File: config.mk
export PLATFORM = asap7
export DESIGN_NAME = axis_pipeline_chain_flat
export DESIGN_NICKNAME = d
export VERILOG_FILES = /design/src/rtl/axis_pipeline_chain_if.sv /design/src/rtl/axis_pipeline_chain.sv /design/src/flat_wrapper.sv
export SDC_FILE = /design/constraint.sdc
export NUM_CORES = 1
export LEC_CHECK = 0
export BUFFER_PORTS_ARGS = -buffer_cell BUFx4_ASAP7_75t_R
export CELL_PAD_IN_SITES_DETAIL_PLACEMENT = 2
export CELL_PAD_IN_SITES_GLOBAL_PLACEMENT = 2
export CORE_MARGIN = 0.75
export CORE_UTILIZATION = 30
export CORNER = BC
export DETAILED_ROUTE_END_ITERATION = 10
export PLACE_DENSITY_LB_ADDON = 0.15
export SYNTH_ARGS = -nofsm -noshare
export SYNTH_HDL_FRONTEND = slang
export SYNTH_SLANG_ARGS = --single-unit
File: constraint.sdc
# times in ps, capacitances in fF
create_clock -name clk -period 185 [get_ports clk]
set_input_delay 18.5 -clock clk [delete_from_list [all_inputs] [get_ports clk]]
set_output_delay 18.5 -clock clk [all_outputs]
set_load 5 [all_outputs]
File: src/rtl/axis_pipeline_chain_if.sv
// AXI-Stream link carrying tdata/tlast with valid/ready handshake.
// master drives payload and valid; slave drives ready.
interface axis_pipeline_chain_if #(
    parameter int WIDTH = 32
);
    logic [WIDTH-1:0] tdata;
    logic             tlast;
    logic             tvalid;
    logic             tready;

    modport master (output tdata, output tlast, output tvalid, input tready);
    modport slave  (input tdata, input tlast, input tvalid, output tready);
endinterface

File: src/rtl/axis_pipeline_chain.sv
// AXI-Stream register chain, DEPTH stages: MODE 0 wire, 1 forward-registered, 2 skid; optional occ count via AXIS_PIPELINE_CHAIN_OCC_EN.
// Latency: DEPTH cycles in MODE 1/2, 0 in MODE 0; full 1 beat/clk throughput in every mode.
// Backpressure: MODE 1 ready is combinational through all stages; MODE 2 ready is a flop (first-stage skid empty).
module axis_pipeline_chain #(
    parameter int WIDTH = 32,
    parameter int DEPTH = 2,
    parameter int MODE  = 2,
    localparam int OCC_W = $clog2(2*DEPTH+1)
) (
    input  logic clk,
    input  logic rst,
    axis_pipeline_chain_if.slave  s_rx,
    axis_pipeline_chain_if.master m_tx
`ifdef AXIS_PIPELINE_CHAIN_OCC_EN
    ,
    output logic [OCC_W-1:0] occ
`endif
);

    localparam int PW = WIDTH + 1;

    generate
        if (MODE == 0) begin : g_pass
            assign m_tx.tdata  = s_rx.tdata;
            assign m_tx.tlast  = s_rx.tlast;
            assign m_tx.tvalid = s_rx.tvalid;
            assign s_rx.tready = m_tx.tready;
        end else begin : g_chain
            // Link i feeds stage i; link DEPTH is the downstream port.
            logic [PW-1:0] pl [DEPTH+1];
            logic [DEPTH:0] vld;
            logic [DEPTH:0] rdy;

            assign pl[0]  = {s_rx.tlast, s_rx.tdata};
            assign vld[0] = s_rx.tvalid;

            for (genvar i = 0; i < DEPTH; i++) begin : g_stage
                if (MODE == 1) begin : g_fwd
                    logic [PW-1:0] d_q;
                    logic          v_q;
                    logic          in_x;

                    assign in_x = vld[i] & rdy[i];

                    always_ff @(posedge clk) begin
                        if (rst)
                            v_q <= 1'b0;
                        else if (in_x)
                            v_q <= 1'b1;
                        else if (rdy[i+1])
                            v_q <= 1'b0;
                    end

                    always_ff @(posedge clk) begin
                        if (in_x)
                            d_q <= pl[i];
                    end

                    assign vld[i+1] = v_q;
                    assign pl[i+1]  = d_q;
                end else begin : g_skid
                    logic [PW-1:0] m_d;
                    logic [PW-1:0] k_d;
                    logic          m_v;
                    logic          k_v;
                    logic          in_x;
                    logic          drain;

                    assign in_x  = vld[i] & ~k_v;
                    assign drain = m_v & rdy[i+1];

                    // Skid only fills when main is stuck; it empties into main on the next drain.
                    always_ff @(posedge clk) begin
                        if (rst) begin
                            m_v <= 1'b0;
                            k_v <= 1'b0;
                        end else if (k_v) begin
                            if (drain)
                                k_v <= 1'b0;
                        end else if (in_x) begin
                            if (m_v & ~drain)
                                k_v <= 1'b1;
                            else
                                m_v <= 1'b1;
                        end else if (drain) begin
                            m_v <= 1'b0;
                        end
                    end

                    always_ff @(posedge clk) begin
                        if (k_v & drain)
                            m_d <= k_d;
                        else if (in_x & (~m_v | drain))
                            m_d <= pl[i];
                        if (in_x & m_v & ~drain)
                            k_d <= pl[i];
                    end

                    assign rdy[i]   = ~k_v;
                    assign vld[i+1] = m_v;
                    assign pl[i+1]  = m_d;
                end
            end

            if (MODE == 1) begin : g_fwd_rdy
                always_comb begin
                    rdy[DEPTH] = m_tx.tready;
                    for (int j = DEPTH - 1; j >= 0; j--)
                        rdy[j] = ~vld[j+1] | rdy[j+1];
                end
            end else begin : g_skid_rdy
                assign rdy[DEPTH] = m_tx.tready;
            end

            // Gating with rst keeps both handshakes idle while state is being flushed.
            assign s_rx.tready = rdy[0] & ~rst;
            assign m_tx.tvalid = vld[DEPTH] & ~rst;
            assign {m_tx.tlast, m_tx.tdata} = pl[DEPTH];
        end
    endgenerate

`ifdef AXIS_PIPELINE_CHAIN_OCC_EN
    generate
        if (MODE == 0) begin : g_occ_none
            assign occ = '0;
        end else begin : g_occ
            logic [OCC_W-1:0] cnt;
            logic             in_x;
            logic             out_x;

            assign in_x  = s_rx.tvalid & s_rx.tready;
            assign out_x = m_tx.tvalid & m_tx.tready;

            always_ff @(posedge clk) begin
                if (rst)
                    cnt <= '0;
                else if (in_x & ~out_x)
                    cnt <= cnt + OCC_W'(1);
                else if (~in_x & out_x)
                    cnt <= cnt - OCC_W'(1);
            end

            assign occ = cnt;
        end
    endgenerate
`endif

endmodule
File: src/flat_wrapper.sv
// flat-port wrapper written by rule: the top's interface ports become plain ports
module axis_pipeline_chain_flat 
#(
    parameter int WIDTH = 32,
    parameter int DEPTH = 2,
    parameter int MODE  = 2,
    localparam int OCC_W = $clog2(2*DEPTH+1)
)
  (clk, rst, s_rx_tdata, s_rx_tlast, s_rx_tvalid, s_rx_tready, m_tx_tdata, m_tx_tlast, m_tx_tvalid, m_tx_tready);
  axis_pipeline_chain_if #(.WIDTH(WIDTH)) s_rx_i ();
  axis_pipeline_chain_if #(.WIDTH(WIDTH)) m_tx_i ();
  input  logic clk;
  input  logic rst;
  input wire logic [$bits(s_rx_i.tdata)-1:0] s_rx_tdata;
  input wire logic [$bits(s_rx_i.tlast)-1:0] s_rx_tlast;
  input wire logic [$bits(s_rx_i.tvalid)-1:0] s_rx_tvalid;
  output wire logic [$bits(s_rx_i.tready)-1:0] s_rx_tready;
  output wire logic [$bits(m_tx_i.tdata)-1:0] m_tx_tdata;
  output wire logic [$bits(m_tx_i.tlast)-1:0] m_tx_tlast;
  output wire logic [$bits(m_tx_i.tvalid)-1:0] m_tx_tvalid;
  input wire logic [$bits(m_tx_i.tready)-1:0] m_tx_tready;
  assign s_rx_i.tdata = s_rx_tdata;
  assign s_rx_i.tlast = s_rx_tlast;
  assign s_rx_i.tvalid = s_rx_tvalid;
  assign s_rx_tready = s_rx_i.tready;
  assign m_tx_tdata = m_tx_i.tdata;
  assign m_tx_tlast = m_tx_i.tlast;
  assign m_tx_tvalid = m_tx_i.tvalid;
  assign m_tx_i.tready = m_tx_tready;
  axis_pipeline_chain #(.WIDTH(WIDTH), .DEPTH(DEPTH), .MODE(MODE)) u_core (.clk(clk), .rst(rst), .s_rx(s_rx_i), .m_tx(m_tx_i));
endmodule
## Word-level counts from Yosys, hierarchy flattened

Index checks and enable logic that the tools add are counted.

- $add $sub $neg: 0
- Multipliers: 0
- Divide/modulo/power cells: 0
- $lt $le $gt $ge: 0
- Eq/ne operators: 2
- Shift-type cells: 0
- Multiplexer cells: 18
- Bitwise logic cells: 24
- Reductions and logical operators: 6

Operators with widths:

| kind | number |
|---|---|
| 33-bit 2-to-1 mux | 4 |
| 1-bit bitwise AND | 15 |
| 1-bit 2-to-1 mux | 14 |
| 2-bit nonzero test | 4 |
| 1-bit inverter | 7 |
| 3-bit AND reduction | 2 |
| 2-bit != test, second input constant | 2 |
| 1-bit OR | 2 |

- Register bits after elaboration: 136
- Latch bits: 0
- Memory bits (writable): 0
- ROM bits: 0
- Output and inout port bits: 35
- Logic and storage cells: 58
- Memories kept: 0

## Logic depth before layout (Yosys ltp)

Gate-level depths: netlist (run 1).

- Word-level depth: 7
- Depth in mapped cells: 7
- Gate-level depth less buffers: 4

## Worst setup path before layout (run 1)

Ideal clock, no wire load.

- Path kind: register to register
- Start point: reg u_core.g_chain.g_stage[0].g_skid.m_v
- End point: reg u_core.g_chain.g_stage[0].g_skid.k_d[15]
- Library setup time: 15.0 ps
- Arrival time: 148.6 ps
- Path slack: 21.4 ps
- Stages on the path, launching flop included: 6
- Path buffers: 2
- Period minus slack after synthesis: 163.6 ps
- Cells stage by stage: DFFHQNx1 INVx2 AND4x1 BUFx6f BUFx3 AO21x2

- Longest elaborated chain between the ends: 3
- Elaborated cells between the ends (all ways): 4
- Classes of those cells: bitwise (4)

Ends and longest elaborated chain:

| element | line | source |
|---|---|---|
| start, declared | axis_pipeline_chain.sv:64 | `logic m_v;` |
| start signal, assigned | axis_pipeline_chain.sv:75 | `m_v <= 1'b0;` |
| start signal, assigned | axis_pipeline_chain.sv:84 | `m_v <= 1'b1;` |
| start signal, assigned | axis_pipeline_chain.sv:86 | `m_v <= 1'b0;` |
| 1-bit bitwise AND | axis_pipeline_chain.sv:70 | `assign drain = m_v & rdy[i+1];` |
| 1-bit inverter | axis_pipeline_chain.sv:95 | `if (in_x & m_v & ~drain)` |
| 1-bit bitwise AND * | axis_pipeline_chain.sv:95 |  |
| end signal, assigned | axis_pipeline_chain.sv:96 | `k_d <= pl[i];` |
| end, declared | axis_pipeline_chain.sv:63 | `logic [PW-1:0] k_d;` |

Every way passes the cells marked *; elsewhere a longest branch is shown, timed or not.
A chain may end at the register's enable or synchronous reset.

## Worst setup path after layout (run 1)

- Start point: reg u_core.g_chain.g_stage[1].g_skid.k_v
- End point: reg u_core.g_chain.g_stage[0].g_skid.k_d[31]

- Longest elaborated chain between the ends: 4

Ends and longest elaborated chain:

| element | line | source |
|---|---|---|
| start, declared | axis_pipeline_chain.sv:65 | `logic k_v;` |
| start signal, assigned | axis_pipeline_chain.sv:76 | `k_v <= 1'b0;` |
| start signal, assigned | axis_pipeline_chain.sv:79 | `k_v <= 1'b0;` |
| start signal, assigned | axis_pipeline_chain.sv:82 | `k_v <= 1'b1;` |
| 1-bit inverter | axis_pipeline_chain.sv:99 | `assign rdy[i] = ~k_v;` |
| 1-bit bitwise AND | axis_pipeline_chain.sv:70 |  |
| 1-bit inverter | axis_pipeline_chain.sv:95 |  |
| 1-bit bitwise AND | axis_pipeline_chain.sv:95 |  |

No other way between the ends.

==> results of run 1 <==
[cell usage in the layout (no fill, tap or decap), types with 5 or more instances in the layout]
cell type	synthesis	routed
DFFHQNx1	136	134
AO21x1	26	26
INVx3	0	5
AO21x2	10	10
BUFx10	0	16
BUFx2	38	108
BUFx4	0	72
AO221x1	33	33
BUFx6f	5	13
NOR2x1	70	70
AND2x2	40	40
AOI21x1	33	33
BUFx3	10	19
INVx1	103	103
OA211x2	67	67
AND3x1	35	35
AOI211x1	33	33
[final cells by class]
cell class,instances,share of cell area
clock buffer,23,0.0472
clock inverter,7,0.00523
inverter,105,0.0414
multi-input combinational,355,0.350
sequential,136,0.356
tap,126,0.0329
timing repair buffer,211,0.167
[metrics by stage]
stage / cell area, um^2 / setup WS, ps / power, mW / std cells / hold WS [ps]
finish: 112 / 8.23 / 3.76 / 963 / 1.85
global route: 112 / 2.91 / 3.87 / 963 / 0.0275
CTS: 111 / 6.34 / 3.79 / 958 / 0.0152
detailed placement: 97.6 / 12.2 / 2.40 / 822 / 36.4
global placement: 97.6 / 13.6 / 2.39 / 822 / 36.1
floorplan: 88.0 / 21.4 / 2.17 / 650 / 14.8
[state kept, by name, summed over array words and instances, names as in the netlist]
name                               flops
u_core.g_chain.g_stage.g_skid.m_v      2
u_core.g_chain.g_stage.g_skid.k_v      2
u_core.g_chain.g_stage.g_skid.k_d     66
u_core.g_chain.g_stage.g_skid.m_d     66
[worst max-delay path, delay by kind of cell, from the launching register on]
kind	cells	cell delay [ps]
buffers and inverters	3	47
flip-flops	1	53
AO/OA/AOI/OAI	1	17
AND/OR/NAND/NOR	2	45
[report_power, final]
| part | leakage (nW) | internal, mW | switching [mW] | total, mW |
|---|---|---|---|---|
| clock network | 5.54 | 0.832 | 0.482 | 1.31 |
| registers | 19.5 | 1.47 | 0.157 | 1.63 |
| logic | 41.1 | 0.435 | 0.385 | 0.820 |
| total | 66.1 | 2.74 | 1.02 | 3.76 |
[layer usage]
layer  wire length, um  up-vias  part of all wire
M1                   -     2564                 -
M2                 902     3527              0.42
M3                1100      197              0.51
M4                  87       56             0.041
M5                  48        0             0.022
M6                   0        0                 0
M7                   0        -                 0
[kinds of logic (layout without fill, tap and decap cells)]
kind of cell,Yosys count,after routing,synth area share
AOI/OAI and AO/OA,206,206,0.296
buffers and inverters,159,346,0.105
and+or+nand+nor,149,149,0.148
DFF,136,136,0.451
[how the worst min path moves through the flow]
| stage | start | endpoint | slack [ps] | depth (start not counted) |
|---|---|---|---|---|
| 2_1_floorplan | rst | u_core.g_chain.g_stage[0].g_skid.m_v | 15 | 1 |
| 3_3_place_gp | rst | u_core.g_chain.g_stage[1].g_skid.m_v | 36 | 2 |
| 3_5_place_dp | rst | u_core.g_chain.g_stage[1].g_skid.m_v | 36 | 2 |
| 4_1_cts | s_rx_tdata[21] | u_core.g_chain.g_stage[0].g_skid.m_d[21] | 0.02 | 5 |
| 5_1_grt | s_rx_tdata[13] | u_core.g_chain.g_stage[0].g_skid.k_d[13] | 0.03 | 4 |
| 6_report | s_rx_tdata[13] | u_core.g_chain.g_stage[0].g_skid.k_d[13] | 2 | 4 |
[timing repair]
item / 4_1_cts / 5_1_grt
endpoints found under the setup margin: 1 / 20
setup buffers: 1 / 2
endpoints found under the hold margin: 70 / 3
gates resized for setup: 1 / 1
hold buffers: 105 / 3
==> results.sh, run 1 <==
export IMPL_status="finished, final reports clean"
export IMPL_dp_hpwl_mm=1.43
export IMPL_die_w_um=18.6
export IMPL_layout_min_cycle_time_ps=177
export IMPL_max_stage_delay_ps=53
export IMPL_power_density_nw_per_um2=33700
export IMPL_boundaryPins=72
export IMPL_grt_use_m3=0.171
export IMPL_synth_top_cell_area_share=0.451
export IMPL_synth_warnings=1
export IMPL_startpoint="u_core.g_chain.g_stage[1].g_skid.k_v"
export IMPL_die_area_um2=347
export IMPL_row_count=63
export IMPL_slowest_stage="DFFHQNx2"
export IMPL_drcViolationCount=0
export IMPL_insertion_delay_ps=62
export IMPL_drtPass1Iterations=6
export IMPL_yosys_top_cells_count="DFFHQNx1 (136), INVx1 (103), NOR2x1 (70)"
export IMPL_timing_max_transition_violations_final=0
export IMPL_setup_viol=0
export IMPL_path_clk_slew_ps=12
export IMPL_synth_cell_types=24
export IMPL_path_cells="INVx2 -> AND4x2 -> BUFx6f -> NOR2x1 -> AO21x1 -> BUFx2"
export IMPL_avgViaCountPerCell=6.59
export IMPL_maxCapViolCount=0
export IMPL_wl_mm=2.13
export IMPL_grt_pass1_wl_mm=3.39
export IMPL_ys_seq_area_frac=0.451
export IMPL_syn_area_um2=88.0
export IMPL_gp_congestion=0.510
export IMPL_rsz0062_at_grt="no"
export IMPL_overflow=0
export IMPL_grt_pass1_vias=6578
export IMPL_wl_per_cell_um=2.22
export IMPL_async_flop_share=0
export IMPL_rr_startpoint="u_core.g_chain.g_stage[1].g_skid.k_v"
export IMPL_path_max_fanout=24
export IMPL_start_util=0.302
export IMPL_final_setup_skew_ps=4.56
export IMPL_synth_area_per_cell_um2=0.135
export IMPL_io_buffers=71
export IMPL_vias=6344
export IMPL_cts_max_level=4
export IMPL_cts_inserted_buffers=17
export IMPL_diodes=0
export IMPL_multi_input_area_um2=39.1
export IMPL_worst_pin_slew_ps=93.6
export IMPL_fin_util=0.383
export IMPL_reg2reg_slack_ps=8
export IMPL_leakage_nw=66.1
export IMPL_layout_nets=863
export IMPL_synthTopCellsByArea="DFFHQNx1 (45%), OA211x2 (8.9%), NOR2x1 (7.0%)"
export IMPL_finalHoldViolations=0
export IMPL_cts_root_buf="BUFx4"
export IMPL_hold_class="input port to flip-flop"
export IMPL_slew_headroom=0.708
export IMPL_core_um2=291
export IMPL_fill_cells=1668
export IMPL_drive_gt1_frac=0.437
export IMPL_cp_data_required_time_ps=243
export IMPL_grt_use_m4=0.0177
export IMPL_rr_endpoint="u_core.g_chain.g_stage[0].g_skid.k_d[31]"
export IMPL_critPathArrivalTime_ps=235
export IMPL_clkSinkCount=136
export IMPL_period_share=0.956
export IMPL_start_kind="flip-flop"
export IMPL_syn_num_nets=687
export IMPL_setup_tns_ps=0
export IMPL_die_h_um=18.6
export IMPL_crit_end="u_core.g_chain.g_stage[0].g_skid.k_d[31]"
export IMPL_seqCellArea_um2=39.7
export IMPL_grt_busiest_layer="M2"
export IMPL_grt_max_degree=34
export IMPL_clock_path_buffers=2
export IMPL_yosys_area_top_type="DFFHQNx1"
export IMPL_peakVddDrop_v=0.00842
export IMPL_fmax_mhz=5660
export IMPL_first_iter_violations=159
export IMPL_reg2reg_depth=6
export IMPL_ant_nets=0
export IMPL_synthFlopType="DFFHQNx1"
export IMPL_synth_most_common_cell="DFFHQNx1"
export IMPL_critPathCaptureType="flip-flop"
export IMPL_postSynthCellCount=650
export IMPL_tritoncts="done"
export IMPL_grtUsageTotal=0.0783
export IMPL_ys_ff_latch=136
export IMPL_crit_type="flip-flop to flip-flop"
export IMPL_m2_usage=0.172
export IMPL_area_delta_synth_final_pct=26.8
Power figures use the tool's default switching activity.
==> inputs of run 2 (changes only) <==
--- a/config.mk
+++ b/config.mk
@@ -5,6 +5,7 @@
 export SDC_FILE = /design/constraint.sdc
 export NUM_CORES = 1
 export LEC_CHECK = 0
+export ABC_AREA = 1
 export BUFFER_PORTS_ARGS = -buffer_cell BUFx4_ASAP7_75t_R
 export CELL_PAD_IN_SITES_DETAIL_PLACEMENT = 2
 export CELL_PAD_IN_SITES_GLOBAL_PLACEMENT = 2
==> run 2 against run 1 <==
Effect of this change:
- register-to-register slack lost 4 ps
- critical path type unchanged
- sequential power decreased by 6%
- count of clock-buffer cells in the layout is 1 lower
- combinational power fell by 2%
- utilization is 0.34 points lower
- first-iteration DRC count down 43%
- die area increased by 10%
- via count rose by 1.7%
- critical path depth shrank 1
- highest routed layer unchanged
- largest cell class is now multi-input gates
- clock power shrank 5%
- sequential share of layout area shrank 2.9 points
- hold slack better by 0.65 ps
- largest power group unchanged
==> results.sh, run 2 <==
export IMPL_hold_path_depth=5
export IMPL_path_max_fanout=40
export IMPL_timing_max_transition_violations_final=0
export IMPL_insertion_delay_ps=63
export IMPL_cp_top_family="flip-flops"
export IMPL_finalHoldViolations=0
export IMPL_vias=6455
export IMPL_hold_class="input port to flip-flop"
export IMPL_status="finished, final reports clean"
export IMPL_maxCapViolCount=0
export IMPL_highest_layer="M5"
export IMPL_mostFrequentLayoutCells="NAND2x1 (201), DFFHQNx1 (132), BUFx2 (100), INVx1 (73), NOR2x1 (73)"
export IMPL_reg2reg_slack_ps=4
export IMPL_final_setup_skew_ps=4.32
export IMPL_max_stage_delay_ps=53
export IMPL_fill_cells=1862
export IMPL_tritoncts="done"
export IMPL_postSynthCellCount=750
export IMPL_crit_type="flip-flop to flip-flop"
export IMPL_total_power_mw=3.57
export IMPL_synthTopCellsByArea="DFFHQNx1 (41%), NAND2x1 (18%), NAND3x1 (11%)"
export IMPL_setup_viol=0
export IMPL_cts_inserted_buffers=17
export IMPL_syn_num_nets=787
export IMPL_ant_nets=0
export IMPL_largestRegisters="u_core.g_chain.g_stage.g_skid.k_d: 66 flops, u_core.g_chain.g_stage.g_skid.m_d: 66 flops"
export IMPL_synth_most_common_cell="NAND2x1"
export IMPL_path_cells="INVx4 -> NOR2x2 -> NAND2x2 -> BUFx6f -> OA21x2"
export IMPL_grt_pass1_vias=6781
export IMPL_drive_gt1_frac=0.338
export IMPL_layout_min_cycle_time_ps=181
export IMPL_fin_cells=1067
export IMPL_wl_mm=2.12
export IMPL_cp_data_required_time_ps=239
export IMPL_diodes=0
export IMPL_critPathBufInv=2
export IMPL_syn_area_um2=97.6
export IMPL_clock_path_buffers=2
export IMPL_synthFlopType="DFFHQNx1"
export IMPL_m3_length_mm=1.08
export IMPL_start_util=0.304
export IMPL_die_w_um=19.5
export IMPL_synth_top_cell_area_share=0.406
export IMPL_dp_hpwl_mm=1.41
export IMPL_first_iter_violations=90
export IMPL_area_delta_synth_final_pct=24.8
export IMPL_ys_ff_latch=136
export IMPL_wl_per_cell_um=1.98
export IMPL_synth_cell_types=16
export IMPL_worstHoldStart="s_rx_tdata[21]"
export IMPL_boundaryPins=72
export IMPL_p_clk_frac=0.347
export IMPL_setup_tns_ps=0
export IMPL_start_kind="flip-flop"
export IMPL_ys_seq_area_frac=0.406
export IMPL_clkSinkCount=136
export IMPL_fmax_mhz=5520
export IMPL_cts_root_buf="BUFx4"
export IMPL_worst_pin_slew_ps=82.4
export IMPL_layout_commonest_cell="NAND2x1"
export IMPL_rr_startpoint="u_core.g_chain.g_stage[1].g_skid.k_v"
export IMPL_layout_nets=959
export IMPL_m2_length_um=936
export IMPL_grtUsageTotal=0.0713
export IMPL_holdPathEnd="u_core.g_chain.g_stage[0].g_skid.m_d[21]"
export IMPL_slowest_stage="DFFHQNx2"
export IMPL_die_h_um=19.5
export IMPL_critPathCaptureType="flip-flop"
export IMPL_rr_endpoint="u_core.g_chain.g_stage[1].g_skid.k_d[2]"
export IMPL_p_int_mw=2.52
export IMPL_async_flop_share=0
export IMPL_overflow=0
export IMPL_reg2reg_depth=5
export IMPL_avgViaCountPerCell=6.05
export IMPL_dp_cells=933
export IMPL_power_frac_comb=0.225
export IMPL_wl_m4_um=64
export IMPL_drtPass1Iterations=3
export IMPL_critPathArrivalTime_ps=235
export IMPL_yosys_area_top_type="DFFHQNx1"
export IMPL_die_area_um2=382
export IMPL_fin_hold_ws_ps=2.51
export IMPL_p_seq_frac=0.428
export IMPL_grt_pass1_wl_mm=3.46
export IMPL_synth_area_per_cell_um2=0.130
export IMPL_swShare=0.294
export IMPL_leakage_nw=77.1
export IMPL_path_clk_slew_ps=13
export IMPL_yosys_top_cells_count="NAND2x1 (204), DFFHQNx1 (136), INVx1 (76)"
export IMPL_cts_max_level=4
export IMPL_core_um2=320
export IMPL_fin_util=0.380
export IMPL_io_buffers=71
export IMPL_power_density_nw_per_um2=29400
export IMPL_period_share=0.979
export IMPL_row_count=66
export IMPL_peakVddDrop_v=0.00625
export IMPL_drcViolationCount=0
export IMPL_synth_warnings=1
export IMPL_p_switching_mw=1.05
export IMPL_gp_congestion=0.521
export IMPL_grt_max_degree=41
export IMPL_slew_headroom=0.743
-- run 2: worst min-delay path, stage by stage --
cell	delay, ps
BUFx2	10
BUFx4	17
BUFx2	15
NOR2x1	9
OAI21x1	6
-- run 2: area by class of cell --
type                            count  area [um^2]  area share
Inverter                           77         3.47      0.0285
Tap cell                          132         3.85      0.0316
Clock buffer                       22         4.55      0.0374
Clock inverter                     10        0.977     0.00802
Sequential cell                   136         39.7       0.326
Multi-Input combinational cell    488         50.9       0.418
Timing Repair Buffer              202         18.2       0.150
-- run 2: power by group through the flow --
| stage | clock network (mW) | logic (mW) | registers [mW] |
|---|---|---|---|
| final | 1.24 | 0.804 | 1.53 |
| after global placement | 0 | 0.758 | 1.56 |
| after floorplan | 0 | 0.584 | 1.55 |
| after CTS | 1.26 | 0.813 | 1.53 |
| after global routing | 1.30 | 0.847 | 1.54 |
| after detailed placement | 0 | 0.763 | 1.56 |
-- run 2: how the worst max path moves through the flow --
stage | slack, ps | end | startpoint | cells past startpoint
floorplan | 12 | u_core.g_chain.g_stage[1].g_skid.k_d[10] | u_core.g_chain.g_stage[1].g_skid.k_v | 7
global route | -4 | u_core.g_chain.g_stage[1].g_skid.k_d[4] | u_core.g_chain.g_stage[1].g_skid.k_v | 6
global placement | 2 | u_core.g_chain.g_stage[0].g_skid.m_d[7] | u_core.g_chain.g_stage[1].g_skid.k_v | 6
detailed placement | 1 | u_core.g_chain.g_stage[0].g_skid.m_d[5] | u_core.g_chain.g_stage[1].g_skid.k_v | 6
finish | 4 | u_core.g_chain.g_stage[1].g_skid.k_d[2] | u_core.g_chain.g_stage[1].g_skid.k_v | 5
CTS | 1 | u_core.g_chain.g_stage[0].g_skid.m_d[23] | u_core.g_chain.g_stage[1].g_skid.k_v | 7
-- run 2: layer usage --
metal | global-route usage | vias to the layer above
M1 | - | 2687
M7 | 0 | -
M2 | 0.160 | 3578
M4 | 0.0194 | 56
M5 | 0.0157 | 0
M6 | 0 | 0
M3 | 0.150 | 134
-- run 2: cell families (layout without fill, tap and decap cells) --
| group | after synthesis | after routing | share of synthesized area |
|---|---|---|---|
| AO/OA/AOI/OAI | 141 | 141 | 0.158 |
| buffers and inverters | 126 | 311 | 0.0738 |
| flip-flops | 136 | 136 | 0.406 |
| AND/OR/NAND/NOR | 347 | 347 | 0.362 |
-- run 2: repair_timing --
action	in CTS	in global routing
hold endpoints to repair	70	0
pin swaps	0	1
setup buffers	4	1
hold buffers	99	0
gates resized for setup	5	11
setup endpoints to repair	1	41
-- run 2: stage by stage --
stage,area (um^2),setup slack [ps]
2_1_floorplan,97.6,12.3
3_3_place_gp,108,2.19
3_5_place_dp,108,1.17
4_1_cts,122,1.19
5_1_grt,122,-3.93
6_report,122,3.97
==> inputs of run 3 (changes only) <==
--- a/config.mk
+++ b/config.mk
@@ -7,6 +7,7 @@
 export LEC_CHECK = 0
 export ABC_AREA = 1
 export BUFFER_PORTS_ARGS = -buffer_cell BUFx4_ASAP7_75t_R
+export CAP_MARGIN = 30
 export CELL_PAD_IN_SITES_DETAIL_PLACEMENT = 2
 export CELL_PAD_IN_SITES_GLOBAL_PLACEMENT = 2
 export CORE_MARGIN = 0.75
@@ -14,6 +15,7 @@
 export CORNER = BC
 export DETAILED_ROUTE_END_ITERATION = 10
 export PLACE_DENSITY_LB_ADDON = 0.15
+export REMOVE_ABC_BUFFERS = 1
 export SYNTH_ARGS = -nofsm -noshare
 export SYNTH_HDL_FRONTEND = slang
 export SYNTH_SLANG_ARGS = --single-unit
==> run 3 against run 2 <==
Effect of this change:
- final area grew 1.5%
- non-clock buffer count increased by 34
- combinational power up 2%
- total power down 3.8%
- register-to-register slack gained 4 ps
- global-route usage increased by 0.33 points
- first-iteration DRC count down 46%
- utilization is 0.58 points higher
- flip-flop and latch count is the same
- setup slack better by 2.3 ps
- hold slack improved by 1.5 ps
- critical path type is now flip-flop to output port
- critical endpoint is now s_rx_tready
==> results.sh, run 3 (same netlist as run 2, synthesis figures left out) <==
export IMPL_maxCapViolCount=0
export IMPL_core_um2=320
export IMPL_layout_nets=993
export IMPL_peakVddDrop_v=0.00693
export IMPL_p_int_mw=2.46
export IMPL_p_clk_frac=0.317
export IMPL_grt_pass1_wl_mm=3.56
export IMPL_diodes=0
export IMPL_cts_inserted_buffers=17
export IMPL_rsz0062_at_grt="no"
export IMPL_multi_input_area_um2=50.9
export IMPL_finalHoldViolations=0
export IMPL_period_share=0.966
export IMPL_ant_nets=0
export IMPL_crit_type="flip-flop to output port"
export IMPL_clock_path_buffers=2
export IMPL_wl_mm=2.25
export IMPL_io_buffers=71
export IMPL_avgViaCountPerCell=6.08
export IMPL_start_util=0.304
export IMPL_leakage_nw=78.3
export IMPL_start_kind="flip-flop"
export IMPL_p_switching_mw=0.975
export IMPL_hold_class="input port to flip-flop"
export IMPL_first_iter_violations=49
export IMPL_drcViolationCount=0
export IMPL_boundaryPins=72
export IMPL_drive_gt1_frac=0.357
export IMPL_dp_cells=934
export IMPL_drtPass1Iterations=4
export IMPL_power_frac_comb=0.238
export IMPL_row_count=66
export IMPL_fill_cells=1914
export IMPL_cts_root_buf="BUFx4"
export IMPL_final_setup_skew_ps=4.19
export IMPL_power_density_nw_per_um2=27800
export IMPL_critPathCaptureType="output port"
export IMPL_overflow=0
export IMPL_cts_max_level=4
export IMPL_largestRegisters="u_core.g_chain.g_stage.g_skid.k_d: 66 flops, u_core.g_chain.g_stage.g_skid.m_d: 66 flops"
export IMPL_dpl_cell_area_um2=109
export IMPL_setup_viol=0
export IMPL_clkSinkCount=136
export IMPL_fmax_mhz=5590
export IMPL_mostFrequentLayoutCells="NAND2x1 (201), BUFx2 (132), DFFHQNx1 (132), INVx1 (74), NOR2x1 (73)"
export IMPL_seqCellArea_um2=39.7
export IMPL_worst_pin_slew_ps=90.4
export IMPL_worstHoldStart="s_rx_tdata[21]"
export IMPL_grt_pass1_vias=7066
export IMPL_insertion_delay_ps=64
export IMPL_final_area_um2=124
export IMPL_area_delta_synth_final_pct=26.7
export IMPL_vias=6663
export IMPL_tritoncts="done"
export IMPL_rr_startpoint="u_core.g_chain.g_stage[0].g_skid.k_v"
export IMPL_slew_headroom=0.717
export IMPL_die_w_um=19.5
export IMPL_swShare=0.284
export IMPL_timing_max_transition_violations_final=0
export IMPL_startpoint="u_core.g_chain.g_stage[0].g_skid.k_v"
export IMPL_gp_congestion=0.521
export IMPL_critPathArrivalTime_ps=160
export IMPL_path_clk_slew_ps=12
export IMPL_grtUsageTotal=0.0746
export IMPL_cp_data_required_time_ps=167
export IMPL_fin_cells=1096
export IMPL_die_area_um2=382
export IMPL_layout_commonest_cell="NAND2x1"
export IMPL_p_seq_frac=0.445
export IMPL_wl_per_cell_um=2.05
export IMPL_fin_hold_ws_ps=4.01
export IMPL_path_max_fanout=2
export IMPL_layout_min_cycle_time_ps=179
export IMPL_status="finished, final reports clean"
export IMPL_dp_hpwl_mm=1.47
export IMPL_die_h_um=19.5
export IMPL_grt_max_degree=44
==> run 3: per-stage QoR <==
step | total power, mW | TNS [ps] | utilization | setup WS (ps)
after floorplan | 2.14 | -17629 | - | -177
after global placement | 2.32 | 0 | 0.339 | 3.35
after detailed placement | 2.33 | 0 | 0.339 | 2.62
after CTS | 3.47 | 0 | 0.383 | 0.752
after global routing | 3.55 | 0 | 0.386 | 0.145
final | 3.44 | 0 | 0.386 | 6.25
==> run 3: per-layer routing <==
layer  wire (um)  part of all wire  GRT usage  vias to the layer above
M1             -                 -          -                     2750
M6             0                 0          0                        0
M3          1180              0.53      0.164                      152
M2           944              0.42      0.156                     3701
M4            71             0.032     0.0204                       60
M5            46             0.020     0.0191                        0
M7             0                 0          0                        -
==> run 3: power by group through the flow <==
| stage | clock network, mW | registers, mW | logic, mW |
|---|---|---|---|
| 2_1_floorplan | 0 | 1.55 | 0.585 |
| 3_3_place_gp | 0 | 1.56 | 0.757 |
| 3_5_place_dp | 0 | 1.56 | 0.765 |
| 4_1_cts | 1.11 | 1.53 | 0.825 |
| 5_1_grt | 1.15 | 1.54 | 0.862 |
| 6_report | 1.09 | 1.53 | 0.820 |
==> run 3: final timing paths <==
kind	cells after the start	to	slack [ps]
max	4	s_rx_tready	6
min	4	u_core.g_chain.g_stage[0].g_skid.k_d[21]	4
max reg2reg	6	u_core.g_chain.g_stage[0].g_skid.k_d[31]	8
min reg2reg	3	u_core.g_chain.g_stage[1].g_skid.m_d[15]	47
==> run 3: cell type report <==
class | count | area share
sequential | 136 | 0.321
multi-input combinational | 488 | 0.412
inverter | 77 | 0.0280
timing repair buffer | 236 | 0.170
tap | 132 | 0.0311
clock buffer | 25 | 0.0360
clock inverter | 2 | 0.00118
==> run 3: critical path, stage by stage (launching register included) <==
cell,delay (ps)
DFFHQNx2,47
INVx3,10
BUFx12f,13
NOR2x1,7
BUFx4f,16
==> run 3: what timing repair did <==
action / 4_1_cts / 5_1_grt
setup buffers: 3 / 1
setup endpoints to repair: 2 / 21
pin swaps: 0 / 1
gates resized for setup: 6 / 7
endpoints found under the hold margin: 70 / 9
gates cloned: 1 / 0
hold buffers: 122 / 8
